`src/rtl/cla_sliced_add_sub_seq_pkg.sv`:
```
// -----------------------------------------------------------------------------
// cla_sliced_add_sub_seq_pkg
// Shared definitions for the sliced CLA adder/subtractor:
//   - FSM state encoding (IDLE / RUN / DONE)
//   - operation select constants (OP_ADD / OP_SUB)
//   - slice-counter width helper (never narrower than 1 bit)
// -----------------------------------------------------------------------------
package cla_sliced_add_sub_seq_pkg;

    localparam logic [1:0] ST_IDLE = 2'd0;
    localparam logic [1:0] ST_RUN  = 2'd1;
    localparam logic [1:0] ST_DONE = 2'd2;

    typedef enum logic [1:0] {
        IDLE = ST_IDLE,
        RUN  = ST_RUN,
        DONE = ST_DONE
    } state_t;

    localparam logic OP_ADD = 1'b0;
    localparam logic OP_SUB = 1'b1;

    // Counter must be able to index every slice; a single slice still gets a 1-bit counter.
    function automatic int cnt_width(input int num_slices);
        return (num_slices > 1) ? $clog2(num_slices) : 1;
    endfunction

endpackage

```
`src/rtl/cla_sliced_add_sub_seq_adder.sv`:
```
// -----------------------------------------------------------------------------
// carry_lookahead_unit_adder
// Combinational carry-lookahead adder of DATA_IN_W bits.
// Ports:
//   a_in, b_in  : addends
//   carry_in    : carry into bit 0
//   sum         : a_in + b_in + carry_in (low DATA_IN_W bits)
//   carry_out   : carry out of the top bit
//   group_g     : group generate (carry out independent of carry_in)
//   group_p     : group propagate (carry_in passes through all bits)
// -----------------------------------------------------------------------------
module carry_lookahead_unit_adder #(
    parameter int DATA_IN_W = 4
) (
    input  logic [DATA_IN_W-1:0] a_in,
    input  logic [DATA_IN_W-1:0] b_in,
    input  logic                 carry_in,
    output logic [DATA_IN_W-1:0] sum,
    output logic                 carry_out,
    output logic                 group_g,
    output logic                 group_p
);

    logic [DATA_IN_W-1:0] gen;
    logic [DATA_IN_W-1:0] prop;
    logic [DATA_IN_W:0]   carry;
    logic [DATA_IN_W:0]   gen_part;

    // Each carry is expanded as a flat sum of products of g/p terms, so no
    // carry depends on the previous one (true lookahead, not ripple).
    always_comb begin
        logic term;
        logic cin_path;
        gen      = a_in & b_in;
        prop     = a_in ^ b_in;
        carry    = '0;
        gen_part = '0;
        term     = 1'b0;
        cin_path = 1'b0;
        carry[0] = carry_in;
        for (int i = 0; i < DATA_IN_W; i++) begin
            for (int j = 0; j <= i; j++) begin
                term = gen[j];
                for (int k = j + 1; k <= i; k++) begin
                    term = term & prop[k];
                end
                gen_part[i+1] = gen_part[i+1] | term;
            end
            cin_path = carry_in;
            for (int j = 0; j <= i; j++) begin
                cin_path = cin_path & prop[j];
            end
            carry[i+1] = gen_part[i+1] | cin_path;
        end
        sum       = prop ^ carry[DATA_IN_W-1:0];
        carry_out = carry[DATA_IN_W];
        group_g   = gen_part[DATA_IN_W];
        group_p   = &prop;
    end

endmodule

```
`src/rtl/cla_sliced_add_sub_seq.sv`:
```
// -----------------------------------------------------------------------------
// cla_sliced_add_sub_seq
// Multi-cycle signed adder/subtractor. One SLICE_W-bit CLA slice is evaluated
// per clock, least-significant slice first; the inter-slice carry lives in a
// register. Subtraction is A + ~B + 1 (carry register seeded with 1).
// Ports:
//   clk_i, rst_i              : clock, synchronous active-high reset
//   in_valid_i / in_ready_o   : operand handshake (accepted only in IDLE)
//   op_sub_i                  : 0 = A+B, 1 = A-B
//   inp_A_i, inp_B_i          : two's complement operands
//   out_valid_o / out_ready_i : result handshake (held in DONE)
//   result_o                  : A +/- B modulo 2^DATA_W
//   carry_o                   : final carry (subtract: 1 = no borrow)
//   overflow_o                : signed overflow
//   zero_o, negative_o        : result == 0, result sign bit
// -----------------------------------------------------------------------------
module cla_sliced_add_sub_seq
    import cla_sliced_add_sub_seq_pkg::*;
#(
    parameter int DATA_W  = 16,
    parameter int SLICE_W = 4
) (
    input  logic              clk_i,
    input  logic              rst_i,
    input  logic              in_valid_i,
    output logic              in_ready_o,
    input  logic              op_sub_i,
    input  logic [DATA_W-1:0] inp_A_i,
    input  logic [DATA_W-1:0] inp_B_i,
    output logic              out_valid_o,
    input  logic              out_ready_i,
    output logic [DATA_W-1:0] result_o,
    output logic              carry_o,
    output logic              overflow_o,
    output logic              zero_o,
    output logic              negative_o
);

    localparam int NUM_SLICES = DATA_W / SLICE_W;
    localparam int CNT_W      = cnt_width(NUM_SLICES);
    localparam logic [CNT_W-1:0] LAST_CNT = CNT_W'(NUM_SLICES - 1);

    generate
        if (DATA_W % SLICE_W != 0) begin : g_width_check
            $error("DATA_W must be an integer multiple of SLICE_W");
        end
    endgenerate

    // Signed overflow: operands (B already inverted for subtract) share a sign
    // and the result sign differs from it.
    function automatic logic ovf_flag(input logic a_msb, input logic b_msb, input logic s_msb);
        return (a_msb == b_msb) && (s_msb != a_msb);
    endfunction

    state_t            state_q;
    logic [CNT_W-1:0]  cnt_q;
    logic              carry_q;
    logic [DATA_W-1:0] a_q;
    logic [DATA_W-1:0] b_q;

    logic [SLICE_W-1:0] slice_a;
    logic [SLICE_W-1:0] slice_b;
    logic [SLICE_W-1:0] slice_sum;
    logic               slice_cout;
    logic [DATA_W-1:0]  res_next;

    // Group generate/propagate are not needed: the carry chains through carry_q.
    logic slice_g_unused;
    logic slice_p_unused;

    assign in_ready_o = (state_q == IDLE) && !rst_i;

    always_comb begin
        int base;
        base     = int'(cnt_q) * SLICE_W;
        slice_a  = a_q[base +: SLICE_W];
        slice_b  = b_q[base +: SLICE_W];
        res_next = result_o;
        res_next[base +: SLICE_W] = slice_sum;
    end

    carry_lookahead_unit_adder #(
        .DATA_IN_W (SLICE_W)
    ) u_slice_adder (
        .a_in      (slice_a),
        .b_in      (slice_b),
        .carry_in  (carry_q),
        .sum       (slice_sum),
        .carry_out (slice_cout),
        .group_g   (slice_g_unused),
        .group_p   (slice_p_unused)
    );

    always_ff @(posedge clk_i) begin
        if (rst_i) begin
            state_q     <= IDLE;
            cnt_q       <= '0;
            carry_q     <= 1'b0;
            a_q         <= '0;
            b_q         <= '0;
            out_valid_o <= 1'b0;
            result_o    <= '0;
            carry_o     <= 1'b0;
            overflow_o  <= 1'b0;
            zero_o      <= 1'b0;
            negative_o  <= 1'b0;
        end else begin
            case (state_q)
                IDLE: begin
                    if (in_valid_i) begin
                        a_q     <= inp_A_i;
                        b_q     <= (op_sub_i == OP_ADD) ? inp_B_i : ~inp_B_i;
                        carry_q <= (op_sub_i == OP_SUB);
                        cnt_q   <= '0;
                        state_q <= RUN;
                    end
                end
                RUN: begin
                    result_o <= res_next;
                    carry_q  <= slice_cout;
                    cnt_q    <= cnt_q + 1'b1;
                    if (cnt_q == LAST_CNT) begin
                        state_q     <= DONE;
                        out_valid_o <= 1'b1;
                        carry_o     <= slice_cout;
                        overflow_o  <= ovf_flag(a_q[DATA_W-1], b_q[DATA_W-1], slice_sum[SLICE_W-1]);
                        zero_o      <= (res_next == '0);
                        negative_o  <= res_next[DATA_W-1];
                    end
                end
                DONE: begin
                    if (out_ready_i) begin
                        out_valid_o <= 1'b0;
                        cnt_q       <= '0;
                        state_q     <= IDLE;
                    end
                end
                default: state_q <= IDLE;
            endcase
        end
    end

endmodule

```
`config.mk`:
```
export PLATFORM = ihp-sg13g2
export DESIGN_NAME = cla_sliced_add_sub_seq
export DESIGN_NICKNAME = d
export VERILOG_FILES = /design/src/rtl/cla_sliced_add_sub_seq_pkg.sv /design/src/rtl/cla_sliced_add_sub_seq_adder.sv /design/src/rtl/cla_sliced_add_sub_seq.sv
export SDC_FILE = /design/constraint.sdc
export NUM_CORES = 1
export LEC_CHECK = 0
export BUFFER_PORTS_ARGS = -buffer_cell sg13g2_buf_2
export CORE_ASPECT_RATIO = 0.8
export CORE_MARGIN = 20
export CORE_UTILIZATION = 61
export DETAILED_ROUTE_END_ITERATION = 10
export GPL_ROUTABILITY_DRIVEN = 1
export PLACE_DENSITY_LB_ADDON = 0.2
export SLEW_MARGIN = 40
export SYNTH_ARGS = -nofsm -noshare
export SYNTH_HDL_FRONTEND = slang
export SYNTH_SLANG_ARGS = --single-unit
```
`constraint.sdc`:
```
create_clock -name clk_i -period 4.5 [get_ports clk_i]
set_input_delay 0.225 -clock clk_i [delete_from_list [all_inputs] [get_ports clk_i]]
set_output_delay 0.225 -clock clk_i [all_outputs]
set_load 0.01 [all_outputs]
```
==> run_results.csv <==
group,metric,value,unit
floorplanning,floorplan.initialDensity,65.5,%
clock_network,cts_tree,"done",
sta,holdWs,0.0667,ns
synth,yosysWarnings,1,
critical_path,arrival,2.10,ns
floorplanning,die_y,129,um
floorplanning,rows,22,
sta,period_needed,1.89,ns
floorplanning,ioPinCount,59,
clock_network,clock-sinks,58,
global_route,grt_pass1_wl,20300,um
clock_network,clk_latency,0.33,ns
critical_path,cp.required,4.71,ns
cells_and_area,final_nets,556,
power_and_ir_drop,clkPwrFrac,32.4,%
cells_and_area,drive_above_1_share,15.1,%
synth,synth_most_common_cell,"nor2_1",
sta,drv_fanout,1,
drt,vias_per_cell,5.81,
power_and_ir_drop,switching_share,19.1,%
critical_path,r2r-end,"overflow_o$_SDFFE_PP0P_",
synth,synth_commonest_cells,"59 x nor2_1, 58 x dfrbpq_1, 49 x nand2_1, 44 x a21oi_1, 29 x nor3_1",
critical_path,crit_fanout,7,
drt,drt-total-wl,12800,um
critical_path,reg2reg_slack,2.61,ns
sta,finalSetupTns,0,ns
min_path,min_path_type,"input port to register",
global_route,overflow,0,
clock_network,htree_num_levels,4,
cells_and_area,seq_area,2840,um^2
synth,yosysTopAreaCellShare,47.1,%
power_and_ir_drop,leakage,155,nW
drt,num_vias,3040,
global_route,antenna_found_initial,0,
power_and_ir_drop,peakVddDrop,1.70,mV
floorplanning,die_w,151,um
critical_path,r2r-start,"cnt_q[1]$_SDFFE_PP0P_",
synth,synth_area_leaders,"dfrbpq_1 47%, nor2_1 7.1%, a21oi_1 6.6%",
clock_network,cts_resized,0,
critical_path,startpoint,"cnt_q[1]$_SDFFE_PP0P_",
synth,yosys.area.top_type,"dfrbpq_1",
power_and_ir_drop,combPwrFrac,10.9,%
synth,syn-cell-area,6040,um^2
sta,period_share,42.0,%
floorplanning,core_area,9220,um^2
sta,slew_violations,0,
cells_and_area,syn2layout_area_growth,22.3,%
critical_path,path_class,"register to register",
critical_path,endpoint,"overflow_o$_SDFFE_PP0P_",
sta,setup_slack,2.61,ns
sta,worstMarginPinSlew,0.372,ns
clock_network,ctsHoldBuffers,0,
place,dp_cells,500,
cells_and_area,multi_input_area,2920,um^2
sta,rsz0062_at_grt,"no",
cells_and_area,nFillCells,394,
cells_and_area,stdcell_count,523,
flow_run,maxCapViolations,0,
clock_network,post-cts-setup-buffer-count,0,
status,status,"complete, but fails checks",
synth,ys_seq_elements,58,
critical_path,end_kind,"register",
critical_path,cp-start-kind,"register",
place,dp_slack,2.66,ns
sta,finClkSkew,0.00135,ns
clock_network,clk_pin_slew_worst_paths,0.03,ns
place,gp_congestion,0.528,
power_and_ir_drop,p_per_area,178,nW/um^2
power_and_ir_drop,internal-power,1.06,mW
power_and_ir_drop,p_switching,0.251,mW
cells_and_area,antenna_cells,0,
synth,syn_area_per_cell,15.9,um^2
drt,drtPass1Iterations,4,
floorplanning,die_area,19500,um^2
global_route,grt_usage,9.40,%
sta,finalHoldViolCount,0,
clock_network,cts-root-buf,"buf_4",
place,dp.final_hpwl,9920,um
clock_network,cts_buffer_depth,2,
global_route,grt_pass1_vias,3086,
synth,ys_types,34,
status,violations,"fanout limit",
power_and_ir_drop,seq_power_share,56.7,%
drt,drtIter0Drc,198,
drt,drc_errors,0,
sta,max_freq,529,MHz
synth,synth_seq_area_share,47.1,%
synth,syn_inst,379,
sta,max_slew_margin,85.2,%
sta,finalSetupViolCount,0,
place,portBuffers,58,
floorplanning,n_tap_cell,0,
drt,ant_nets,0,
clock_network,numCtsBuffers,17,
power_and_ir_drop,total_power,1.31,mW
drt,wire_per_inst,24.4,um
global_route,grt_max_degree,17,
critical_path,r2r_cells,7,
synth,ys.flop_type,"dfrbpq_1",
[layout by cell type (no fill, tap or decap), drive strengths merged, types with 6 or more instances in the layout]
cell type and n:
mux4 8, dfrbpq 58, tiehi 58, nor3 30
nand2 50, inv 14, xnor2 7, buf 103
nand2b 6, o21ai 19, nor2 59, nor2b 10
a21oi 45, xor2 17
[power by group through the flow]
| stage | logic, mW | clock network [mW] | registers, mW |
|---|---|---|---|
| after floorplan | 0.102 | 0 | 0.744 |
| after global placement | 0.132 | 0 | 0.750 |
| after global routing | 0.158 | 0.453 | 0.745 |
| after CTS | 0.141 | 0.429 | 0.743 |
| after detailed placement | 0.139 | 0 | 0.749 |
| final | 0.143 | 0.425 | 0.743 |
[how the worst min path moves through the flow]
stage / start / endpoint / cells after the start
2_1_floorplan: a_q[4]$_SDFFE_PP0P_ / a_q[4]$_SDFFE_PP0P_ / 2
3_3_place_gp: zero_o$_SDFFE_PP0P_ / zero_o$_SDFFE_PP0P_ / 2
3_5_place_dp: zero_o$_SDFFE_PP0P_ / zero_o$_SDFFE_PP0P_ / 2
4_1_cts: inp_A_i[5] / a_q[5]$_SDFFE_PP0P_ / 3
5_1_grt: inp_A_i[5] / a_q[5]$_SDFFE_PP0P_ / 3
6_report: inp_A_i[5] / a_q[5]$_SDFFE_PP0P_ / 3
[flip-flops by register name, summed over array words and instances (netlist names), 2 cells and up]
register  flops
b_q          16
a_q          16
state_q       2
result_o     16
cnt_q         2
[cell type report]
class | instances | share of cell area, %
timing repair buffer | 86 | 9.88
inverter | 8 | 0.590
clock inverter | 6 | 0.442
multi-input combinational | 290 | 39.6
sequential | 58 | 38.5
clock buffer | 17 | 5.31
tie | 58 | 5.70
[metal layers]
metal / up-vias / part of all wire [%] / track usage [%] / routed length [um]
Metal5: - / 0 / 0 / 0
Metal1: 1580 / - / - / -
Metal4: 0 / 4.4 / 0.247 / 564
Metal3: 112 / 43 / 14.3 / 5480
Metal2: 1348 / 53 / 24.7 / 6720
[cell families after synthesis]
kind of cell / Yosys count / share of synthesized area [%]
AO/OA/AOI/OAI: 72 / 11.5
XOR/XNOR: 24 / 5.77
buffers and inverters: 30 / 4.42
flip-flops: 58 / 47.1
multiplexers: 10 / 5.65
other: 1 / 0.120
AND/OR/NAND/NOR: 184 / 25.5
[worst max-delay path: stages, from the launching register on]
cell      delay (ns)
dfrbpq_1        0.23
buf_1           0.25
mux4_1          0.39
xnor2_1         0.26
mux2_1          0.23
nor4_2          0.17
and4_1          0.20
nor3_2          0.04
[metrics by stage]
step	util, %	area [um^2]
floorplan	-	6450
finish	80.1	7380
detailed placement	75.5	6960
CTS	80.1	7380
global placement	75.5	6960
global route	80.1	7380
No activity file was read; power rests on OpenSTA's default activity.
